--- src/rtl/xor_seq_pkg.sv ---
// Shared definitions for the XOR gate sequencing controller: state encoding,
// vector count and hold-time limits.
package xor_seq_pkg;

    typedef enum logic [1:0] {
        IDLE   = 2'd0,
        DRIVE  = 2'd1,
        SAMPLE = 2'd2,
        DONE   = 2'd3
    } state_t;

    localparam int NUM_VEC      = 4;
    localparam int HOLD_DEFAULT = 4;
    localparam int HOLD_MIN     = 1;
    localparam int HOLD_MAX     = 255;

    // Reference behaviour of the gate under control for a packed {a,b} vector.
    function automatic logic expected_xor(input logic [1:0] ab);
        return ab[1] ^ ab[0];
    endfunction

endpackage

--- src/rtl/xor_seq_ctrl_if.sv ---
// Signal bundle between the controller and its host/gate side.
// The slave modport is the controller; master is the host driving start/abort and the gate returning f53.
interface xor_seq_ctrl_if;

    logic       start;
    logic       abort;
    logic       a;
    logic       b;
    logic       f53;
    logic       busy;
    logic       done;
    logic       pass;
    logic [2:0] err_cnt;
    logic [3:0] err_mask;

    modport master (
        output start, abort, f53,
        input  a, b, busy, done, pass, err_cnt, err_mask
    );

    modport slave (
        input  start, abort, f53,
        output a, b, busy, done, pass, err_cnt, err_mask
    );

endinterface

--- src/rtl/xor_hold_timer.sv ---
// Settling-time counter: counts while enabled and flags the last hold cycle (HOLD-1).
// HOLD is legal in 1..255 so the 8-bit counter never wraps before terminal count.
module xor_hold_timer
    import xor_seq_pkg::*;
#(
    parameter int HOLD = HOLD_DEFAULT
) (
    input  logic clk,
    input  logic rst,
    input  logic clear,
    input  logic enable,
    output logic tc
);

    localparam logic [7:0] LAST = 8'(HOLD - 1);

    logic [7:0] hcnt;

    always_ff @(posedge clk or posedge rst) begin
        if (rst) begin
            hcnt <= '0;
        end else if (clear) begin
            hcnt <= '0;
        end else if (enable) begin
            hcnt <= hcnt + 8'd1;
        end
    end

    assign tc = enable && (hcnt == LAST);

endmodule

--- src/rtl/xor_seq_ctrl.sv ---
// Steps an external XOR gate through all four input vectors, holds each for HOLD cycles,
// samples f53 once per vector and logs mismatches. All outputs are registered.
module xor_seq_ctrl
    import xor_seq_pkg::*;
#(
    parameter int HOLD = HOLD_DEFAULT
) (
    input  logic           clk,
    input  logic           rst,
    xor_seq_ctrl_if.slave  bus
);

    localparam logic [1:0] LAST_IDX = 2'(NUM_VEC - 1);
    localparam logic [2:0] MAX_ERR  = 3'(NUM_VEC);

    state_t     state, state_nxt;
    logic [1:0] idx, idx_nxt;
    logic       a_nxt, b_nxt, busy_nxt, done_nxt, pass_nxt;
    logic [2:0] err_cnt_nxt;
    logic [3:0] err_mask_nxt;
    logic       tc, timer_clear, timer_en, mismatch;

    assign timer_en    = (state == DRIVE);
    assign timer_clear = (state != DRIVE) || tc;
    assign mismatch    = (bus.f53 != expected_xor({bus.a, bus.b}));

    xor_hold_timer #(.HOLD(HOLD)) u_timer (
        .clk    (clk),
        .rst    (rst),
        .clear  (timer_clear),
        .enable (timer_en),
        .tc     (tc)
    );

    always_ff @(posedge clk or posedge rst) begin
        if (rst) begin
            state        <= IDLE;
            idx          <= '0;
            bus.a        <= 1'b0;
            bus.b        <= 1'b0;
            bus.busy     <= 1'b0;
            bus.done     <= 1'b0;
            bus.pass     <= 1'b0;
            bus.err_cnt  <= '0;
            bus.err_mask <= '0;
        end else begin
            state        <= state_nxt;
            idx          <= idx_nxt;
            bus.a        <= a_nxt;
            bus.b        <= b_nxt;
            bus.busy     <= busy_nxt;
            bus.done     <= done_nxt;
            bus.pass     <= pass_nxt;
            bus.err_cnt  <= err_cnt_nxt;
            bus.err_mask <= err_mask_nxt;
        end
    end

    always_comb begin
        state_nxt = state;
        case (state)
            IDLE:   if (bus.start) state_nxt = DRIVE;
            DRIVE:  if (bus.abort) state_nxt = IDLE;
                    else if (tc)   state_nxt = SAMPLE;
            SAMPLE: if (bus.abort)            state_nxt = IDLE;
                    else if (idx == LAST_IDX) state_nxt = DONE;
                    else                      state_nxt = DRIVE;
            DONE:   state_nxt = IDLE;
            default: state_nxt = IDLE;
        endcase
    end

    // done/pass lag the DONE state by one edge so pass sees the final compare.
    always_comb begin
        idx_nxt      = idx;
        a_nxt        = bus.a;
        b_nxt        = bus.b;
        done_nxt     = 1'b0;
        pass_nxt     = bus.pass;
        err_cnt_nxt  = bus.err_cnt;
        err_mask_nxt = bus.err_mask;
        busy_nxt     = (state_nxt == DRIVE) || (state_nxt == SAMPLE);
        case (state)
            IDLE: begin
                if (bus.start) begin
                    idx_nxt      = '0;
                    a_nxt        = 1'b0;
                    b_nxt        = 1'b0;
                    pass_nxt     = 1'b0;
                    err_cnt_nxt  = '0;
                    err_mask_nxt = '0;
                end
            end
            DRIVE: begin
                if (bus.abort) begin
                    a_nxt    = 1'b0;
                    b_nxt    = 1'b0;
                    pass_nxt = 1'b0;
                end
            end
            SAMPLE: begin
                if (bus.abort) begin
                    a_nxt    = 1'b0;
                    b_nxt    = 1'b0;
                    pass_nxt = 1'b0;
                end else begin
                    if (mismatch) begin
                        if (bus.err_cnt != MAX_ERR) err_cnt_nxt = bus.err_cnt + 3'd1;
                        err_mask_nxt[idx] = 1'b1;
                    end
                    if (idx != LAST_IDX) begin
                        idx_nxt        = idx + 2'd1;
                        {a_nxt, b_nxt} = idx + 2'd1;
                    end else begin
                        a_nxt = 1'b0;
                        b_nxt = 1'b0;
                    end
                end
            end
            DONE: begin
                done_nxt = 1'b1;
                pass_nxt = (bus.err_cnt == 3'd0);
            end
            default: ;
        endcase
    end

endmodule

--- src/flat_wrapper.sv ---
// flat-port wrapper written by rule: the top's interface ports become plain ports
module xor_seq_ctrl_flat import xor_seq_pkg::*;
#(
    parameter int HOLD = HOLD_DEFAULT
)
  (clk, rst, bus_start, bus_abort, bus_f53, bus_a, bus_b, bus_busy, bus_done, bus_pass, bus_err_cnt, bus_err_mask);
  xor_seq_ctrl_if bus_i ();
  input  logic clk;
  input  logic rst;
  input wire logic [$bits(bus_i.start)-1:0] bus_start;
  input wire logic [$bits(bus_i.abort)-1:0] bus_abort;
  input wire logic [$bits(bus_i.f53)-1:0] bus_f53;
  output wire logic [$bits(bus_i.a)-1:0] bus_a;
  output wire logic [$bits(bus_i.b)-1:0] bus_b;
  output wire logic [$bits(bus_i.busy)-1:0] bus_busy;
  output wire logic [$bits(bus_i.done)-1:0] bus_done;
  output wire logic [$bits(bus_i.pass)-1:0] bus_pass;
  output wire logic [$bits(bus_i.err_cnt)-1:0] bus_err_cnt;
  output wire logic [$bits(bus_i.err_mask)-1:0] bus_err_mask;
  assign bus_i.start = bus_start;
  assign bus_i.abort = bus_abort;
  assign bus_i.f53 = bus_f53;
  assign bus_a = bus_i.a;
  assign bus_b = bus_i.b;
  assign bus_busy = bus_i.busy;
  assign bus_done = bus_i.done;
  assign bus_pass = bus_i.pass;
  assign bus_err_cnt = bus_i.err_cnt;
  assign bus_err_mask = bus_i.err_mask;
  xor_seq_ctrl #(.HOLD(HOLD)) u_core (.clk(clk), .rst(rst), .bus(bus_i));
endmodule
--- config.mk ---
export PLATFORM = asap7
export DESIGN_NAME = xor_seq_ctrl_flat
export DESIGN_NICKNAME = d
export VERILOG_FILES = /design/src/rtl/xor_seq_pkg.sv /design/src/rtl/xor_seq_ctrl_if.sv /design/src/rtl/xor_hold_timer.sv /design/src/rtl/xor_seq_ctrl.sv /design/src/flat_wrapper.sv
export SDC_FILE = /design/constraint.sdc
export NUM_CORES = 1
export LEC_CHECK = 0
export BUFFER_PORTS_ARGS = -buffer_cell BUFx2_ASAP7_75t_R
export CORE_AREA = 1 1 7.4 7.6
export CORNER = TC
export DETAILED_ROUTE_END_ITERATION = 10
export DIE_AREA = 0 0 8.4 8.6
export HOLD_SLACK_MARGIN = 12.0
export PLACE_DENSITY = 0.68
export SKIP_LAST_GASP = 1
export SYNTH_ARGS = -nofsm -noshare
export SYNTH_HDL_FRONTEND = slang
export SYNTH_HIERARCHICAL = 1
export SYNTH_MINIMUM_KEEP_SIZE = 0
export SYNTH_SLANG_ARGS = --single-unit
--- constraint.sdc ---
# times in ps, capacitances in fF
create_clock -name clk -period 470 [get_ports clk]
set_clock_uncertainty 5 [all_clocks]
set_input_delay 94 -clock clk [delete_from_list [all_inputs] [get_ports clk]]
set_output_delay 94 -clock clk [all_outputs]
set_load 10 [all_outputs]
Word level (Yosys, flattened, before mapping):

Cells that the tools add are included.

* add/subtract/negate cells: 3
* magnitude comparators: 2
* eq/ne operators: 18
* mux-type cells: 33
* bitwise operators: 2
* reduce and logical (&&, ||, !) cells: 15

Operators by type and width (count)
* 2-to-1 mux 2 bit: 8
* 2-to-1 mux 8 bit: 2
* 2-to-1 mux 3 bit: 4
* 2-to-1 mux 4 bit: 3
* != test 2 x 1 -> 1 bit (second input constant): 5
* one-hot mux 1 bit (3 select lines): 3
* adder 8 x 1 -> 8 bit (second input constant): 1
* equality test 2 bit (second input constant): 4
* equality test 8 x 2 -> 1 bit (second input constant): 1
* 2-to-1 mux 1 bit: 8
* != test 2 bit (second input constant): 4
* one-hot mux 2 bit (4 select lines): 1
* one-hot mux 4 bit (2 select lines): 1
* AND reduction 4 bit: 2
* one-hot mux 3 bit (2 select lines): 1
* AND reduction 5 bit: 1
* equality test 2 x 1 -> 1 bit (second input constant): 2
* OR 4 bit: 1
* one-hot mux 2 bit (2 select lines): 1
* nonzero test 2 bit: 2
* adder 3 x 1 -> 3 bit (second input constant): 1
* zero test 3 bit: 1
* less-than comparator 2 x 3 -> 1 bit (second input constant): 1
* != test 3 bit (second input constant): 1
* other kinds (12): 14

* bits in registers: 24
* input port bits: 5
* output and inout port bits: 12
* word-level logic and storage cells: 83

Logic depth before layout (Yosys ltp):

Gate-level depths: netlist (run 1).

* word-level depth: 8
* gate-level depth with buffers: 10
* mapped depth without buffers: 10

By module:

Netlist (run 1), hierarchy kept.

By module, submodules not included
* xor_seq_ctrl: times used 1, cells each 95, area an instance 13.501 um^2, sequential area each 6.065 um^2
* xor_hold_timer: times used 1, cells each 39, area an instance 6.022 um^2, sequential area each 3.033 um^2

Least setup slack after synthesis (run 1):

No wires, ideal clock.

* path type: reg-to-reg
* start: register u_core.state[0]
* end: register u_core.u_timer.hcnt[6]
* setup time: 18.8 ps
* data arrival time: 356.0 ps
* required time: 446.2 ps
* setup slack: 90.2 ps
* cell stages (with the launch flop): 11
* buffers on the path: 0
* period minus slack after synthesis: 379.8 ps
* cell sequence: DFFASRHQNx1 -> INVx1 -> AND2x2 -> INVx1 -> NOR3x1 -> AND4x1 -> OR3x1 -> NOR2x1 -> OR4x1 -> XOR2x2 -> AND2x2

* word-level cells in the longest chain between the ends: 4
* elaborated cells between the ends (all ways): 6
* those cells by class: 2 x eq/ne; 1 x mux; 3 x reduce/logical

Ends and longest elaborated chain
* from (decl): line xor_seq_ctrl.sv:16 `state_t state, state_nxt;`
* from (signal assigned): line xor_seq_ctrl.sv:47 `state <= state_nxt;`
* equality test 2 x 1 -> 1 bit (*): line xor_seq_ctrl.sv:23 `assign timer_en = (state == DRIVE);`
* net u_core.timer_en: line xor_seq_ctrl.sv:21 `logic tc, timer_clear, timer_en, mismatch;`
* logical AND 1 bit (*): line xor_hold_timer.sv:29 `assign tc = enable && (hcnt == LAST);`
* net u_core.tc: line xor_seq_ctrl.sv:21
* logical OR 1 bit (*): line xor_seq_ctrl.sv:24 `assign timer_clear = (state != DRIVE) || tc;`
* net u_core.timer_clear: line xor_seq_ctrl.sv:21
* 2-to-1 mux 8 bit / nonzero test 2 bit (equally long branches)
* to (signal assigned): line xor_hold_timer.sv:25 `hcnt <= hcnt + 8'd1;`
* to (decl): line xor_hold_timer.sv:17 `logic [7:0] hcnt;`

The timed path passes the listed nets; every way through them passes the cells marked *.
A chain may end at the register's enable or synchronous reset.

Worst setup path in the final report (run 1):

Ends and elaborated chain as after synthesis.

==> results.yml, run 1 <==
synth:
  synthArstFlopShare_pct: 100
  seq_area_frac_synth_pct: 46.6
  yosysTopAreaCell: "DFFASRHQNx1"
  ys_ff_latch: 24
  yosysWarnings: 34
  synthesis.instances: 134
  ys_types: 33
  synthFlopType: "DFFASRHQNx1"
  netlist.area_leader.share_pct: 46.6
  syn_area_per_cell_um2: 0.146
  synthesis.area_um2: 19.5
  synth_area_leaders: "DFFASRHQNx1 (47%), INVx1 (4.7%), AND2x2 (3.6%)"
drt:
  firstDrtPassIters: 2
  vias: 1289
  ant_nets: 0
  wl_m2_um: 116
  wl_m3_um: 187
  avgRoutedWirePerCell_um: 1.52
  totalWireLength_um: 337
  drt_iter0_drc: 14
  vias_per_cell: 5.81
  drc: 0
  dr_wl_m4_um: 20
timing:
  finalHoldViolCount: 0
  setup_slack_ps: 79.2
  finalSetupViolations: 0
  relSlewSlack_pct: 58.1
  max_freq_mhz: 2560
  fin_setup_tns_ps: 0
  post-route-min-period_ps: 391
  rsz0062_at_grt: "no"
  worst_slew_pin_slew_ps: 134
  fin_crit_sh_pct: 83.2
  slew_violations: 0
floorplan:
  die_w_um: 8.40
  io_pins: 17
  num_rows: 24
  die_area_um2: 72.2
  start_util_pct: 47.3
  fp.dieH_um: 8.60
  coreArea_um2: 41.3
cells_and_area:
  final_core_util_pct: 55.9
  multi_input_area_um2: 8.78
  drive_above_1_share_pct: 29.9
  fin_nets: 180
  most-common-layout-cells: "DFFASRHQNx1 (24), TIEHIx1 (24), INVx1 (21)"
  n_antenna_cell: 0
  stdcell_area_um2: 23.1
  ff_latch_area_um2: 9.10
  area_delta_synth_final_pct: 18.3
  fillers: 233
cts:
  tritoncts.num_buffers: 3
  htree_num_levels: 1
  cts_hold_buf: 0
  path_clk_slew_ps: 43
  cts_setup_buffers: 0
  cts.repair.resized: 0
  cts-root-buf: "BUFx2"
  insertion_delay_ps: 50
  cts_buffer_depth: 2
  cts_sinks: 24
  cts_tree: "built"
global_route:
  grt_pass1_wl_um: 550
  grt_usage_pct: 5.99
  grt_use_m4_pct: 1.30
  grt_use_m2_pct: 11.8
  grt_overflow: 0
  grt_max_degree: 17
  grt_util_m3_pct: 13.5
  top_usage_layer: "M3"
  grt_pass1_vias: 1245
power_and_ir_drop:
  p_per_area_nw_per_um2: 4290
  ir_drop_mv: 1.12
  leakagePower_nw: 16.3
  p_total_uw: 99.2
critical_path:
  max_stage_delay_ps: 70
  end_kind: "register"
  cp.arrival_ps: 422
  crit_type: "register to register"
  critPathTopFamily: "simple AND/OR/NAND/NOR gates"
  path_buf_inv: 2
  critPathRequiredTime_ps: 501
  critPathMaxFanout: 5
  startpoint_type: "register"
  cpMaxStageDelayCell: "DFFASRHQNx1"
  crit_chain: "INVx1, AND2x2, INVx1, NOR3x1, AND4x1, OR3x1, NOR2x1, OR4x1, XOR2x2, AND2x2"
outcome:
  status: "finished clean"
place:
  placed_area_um2: 22.8
  place_ws_ps: 89.4
  dp_hpwl_um: 271
  place_congestion: 0.488
  portBuffers: 16
job:
  maxCapViolCount: 0
hold_path:
  hp-class: "input port to async pin"
[layer usage]
layer  vias up  part of all wire [%]
M1         507                     -
M2         718                    34
M3          50                    55
M4          14                   5.9
M5           0                   3.6
M6           0                     0
M7           -                     0
[where the power goes]
group,switching [mW],leakage [nW],internal (mW)
Sequential,0.00232,3.49,0.0394
Combinational,0.0198,12.5,0.0108
Clock,0.0192,0.281,0.00757
Total,0.0413,16.3,0.0578
[cell usage after synthesis, drive strengths merged, types with 4 or more instances]
master / instances
NAND2: 4
DFFASRHQN: 24
INV: 24
OA21: 5
AO21: 6
XNOR2: 5
AND3: 5
NOR2: 5
AND2: 9
OR3: 8
BUF: 4
OR4: 4
[state kept, by name, indices dropped and copies added (netlist names)]
register,flops
u_core/bus.err_mask,4
u_core/bus.a,1
u_core/bus.b,1
u_core/bus.done,1
u_core/idx,2
u_core/u_timer/hcnt,8
u_core/bus.busy,1
u_core/bus.pass,1
u_core/bus.err_cnt,3
u_core/state,2
[area by class of cell]
class | count | area share [%]
Sequential cell | 24 | 39.4
Inverter | 24 | 4.92
Tie cell | 24 | 4.55
Clock buffer | 3 | 0.947
Timing Repair Buffer | 18 | 5.81
Clock inverter | 1 | 0.316
Tap cell | 48 | 6.06
Multi-Input combinational cell | 80 | 38.0
[worst paths after layout]
kind / startpoint / endpoint / slack [ps] / depth (start not counted)
min in group clk: u_core/bus.err_mask[3] / u_core/bus.err_mask[3] / 50 / 1
max in group asynchronous: rst / u_core/state[0] / 367 / 2
setup reg to reg: u_core/state[0] / u_core/u_timer/hcnt[6] / 79 / 10
setup / recovery: u_core/state[0] / u_core/u_timer/hcnt[6] / 79 / 10
hold reg to reg: u_core/bus.err_mask[3] / u_core/bus.err_mask[3] / 50 / 1
hold / removal: rst / u_core/u_timer/hcnt[7] / 44 / 2
[stage by stage]
| stage | instances | hold WS (ps) |
|---|---|---|
| floorplan | 156 | 50.1 |
| global placement | 218 | 52.3 |
| detailed placement | 218 | 52.6 |
| CTS | 222 | 44.1 |
| global route | 222 | 43.5 |
| finish | 222 | 43.7 |
[cell families after synthesis]
group / share of synthesized area (%)
flops: 46.6
simple gates: 20.9
buf+inv: 7.99
other cells: 0.448
compound gates: 17.4
xor+xnor: 6.65
No activity file was read; power rests on OpenSTA's default activity.
==> run 2, diff against run 1 <==
PLACE_DENSITY = 0.7   (was 0.68)
clock period = 357 ps   (was 470 ps; I/O delays follow)
==> run 2 against run 1 <==
Effect of this change:
- power up 30%
- fmax rose by 12%
- register-to-register slack worse by 72 ps
- sequential power up 34%
- worst setup slack got worse by 72 ps
- cell area rose by 1.0%
- critical path type unchanged
- critical endpoint unchanged
- largest power group unchanged
==> results.yml, run 2 (synthesized netlist as in run 1, its figures left out) <==
floorplan:
  coreArea_um2: 41.3
  fp.dieH_um: 8.60
  num_rows: 24
  die_area_um2: 72.2
  start_util_pct: 47.3
  die_w_um: 8.40
  io_pins: 17
cells_and_area:
  drive_above_1_share_pct: 31.6
  fillers: 214
  top_register: "u_core/u_timer/hcnt"
  most-common-layout-cells: "DFFASRHQNx1 (24), TIEHIx1 (24), BUFx2 (19), INVx1 (19), OR3x1 (8)"
  area_delta_synth_final_pct: 19.5
  top_regs: "u_core/u_timer/hcnt x8, u_core/bus.err_mask x4, u_core/bus.err_cnt x3"
  fin_nets: 181
  stdcell_count: 222
  largest_reg_flops: 8
  n_antenna_cell: 0
drt:
  totalWireLength_um: 327
  vias_per_cell: 5.93
  avgRoutedWirePerCell_um: 1.47
  wl_m3_um: 165
  wl_m2_um: 127
  drt_iter0_drc: 49
  firstDrtPassIters: 3
  drc: 0
  dr_wl_m4_um: 26
  ant_nets: 0
  vias: 1316
global_route:
  grt_usage_pct: 6.01
  grt_max_degree: 17
  grt_pass1_wl_um: 558
  grt_pass1_vias: 1246
  grt_overflow: 0
timing:
  relSlewSlack_pct: 58.4
  timing.hold.ws_ps: 24.7
  setup_slack_ps: 7.32
  max_freq_mhz: 2860
  post-route-min-period_ps: 350
  rsz0062_at_grt: "no"
  finalSetupViolations: 0
  slew_violations: 0
  finalHoldViolCount: 0
  fin_crit_sh_pct: 97.9
  worst_slew_pin_slew_ps: 133
critical_path:
  end_kind: "register"
  critPathMaxFanout: 5
  path_common_cell: "INVx2"
  startpoint_type: "register"
  crit_chain: "INVx2, AND2x4, INVx2, NOR3x2, AND4x1, OR3x1, NOR2x1, OR4x1, XOR2x2, AND2x2"
  critPathRequiredTime_ps: 388
  cp.arrival_ps: 381
  max_stage_delay_ps: 72
  crit_type: "register to register"
  path_buf_inv: 2
  cpMaxStageDelayCell: "DFFASRHQNx1"
  critPathTopFamily: "simple AND/OR/NAND/NOR gates"
power_and_ir_drop:
  p_total_uw: 129
  p_per_area_nw_per_um2: 5550
  ir_drop_mv: 1.21
  leakagePower_nw: 16.5
hold_path:
  hp-class: "input port to async pin"
place:
  place_congestion: 0.483
  portBuffers: 16
  place_ws_ps: -2.11
  dp.cells: 218
  dp_hpwl_um: 260
job:
  maxCapViolCount: 0
cts:
  tritoncts.num_buffers: 3
  cts_tree: "built"
  cts-root-buf: "BUFx2"
  cts_sinks: 24
  path_clk_slew_ps: 37
  htree_num_levels: 1
  cts_hold_buf: 0
  insertion_delay_ps: 47
  cts_buffer_depth: 2
outcome:
  status: "finished clean"
-- run 2: changes by cell type in the layout (fill, tap and decap cells not counted), sizes merged --
cell | previous run | this run
BUF | 21 | 22
INV | 25 | 24
-- run 2: routing by layer --
| layer | vias to the layer above | global-route usage, % | part of all wire (%) |
|---|---|---|---|
| M7 | - | 0 | 0 |
| M6 | 0 | 0 | 0 |
| M5 | 0 | 2.10 | 2.4 |
| M4 | 12 | 1.83 | 8.0 |
| M3 | 60 | 11.7 | 50 |
| M2 | 737 | 13.7 | 39 |
| M1 | 507 | - | - |
-- run 2: metrics by stage --
| stage | instance area [µm²] | TNS [ps] | util [%] |
|---|---|---|---|
| 6_report | 23.3 | 0 | 56.5 |
| 5_1_grt | 23.3 | 0 | 56.5 |
| 4_1_cts | 23.2 | 0 | 56.2 |
| 3_5_place_dp | 22.9 | -2.11 | 55.4 |
| 3_3_place_gp | 22.9 | 0 | 55.4 |
| 2_1_floorplan | 20.6 | 0 | - |
-- run 2: repair_timing --
action | in CTS | in global routing
setup endpoints to repair | 1 | 1
pin swaps | 1 | 0
resized for setup | 0 | 1
endpoints found under the hold margin | 0 | 0
setup buffers | 1 | 0
-- run 2: cell type report --
type / count / area [µm²] / share of cell area, %
Multi-Input combinational cell: 80 / 8.97 / 38.4
Clock buffer: 3 / 0.219 / 0.938
Tap cell: 48 / 1.40 / 6.00
Timing Repair Buffer: 19 / 1.43 / 6.13
Sequential cell: 24 / 9.10 / 39.0
Inverter: 24 / 1.17 / 5.00
Tie cell: 24 / 1.05 / 4.50
-- run 2: power breakdown --
group / switching (mW) / internal, mW
sequential: 0.00383 / 0.0520
clock: 0.0221 / 0.00883
combinational: 0.0271 / 0.0156
total: 0.0530 / 0.0764
-- run 2: worst paths after layout --
kind / startpoint / end / slack [ps] / cells after the start
max: u_core/state[0] / u_core/u_timer/hcnt[6] / 7 / 10
min: rst / u_core/u_timer/hcnt[5] / 25 / 2
max reg2reg: u_core/state[0] / u_core/u_timer/hcnt[6] / 7 / 10
min reg2reg: u_core/bus.err_mask[3] / u_core/bus.err_mask[3] / 51 / 1
max in group asynchronous: rst / u_core/bus.err_mask[2] / 274 / 2
min in group clk: bus_abort / u_core/state[1] / 31 / 2
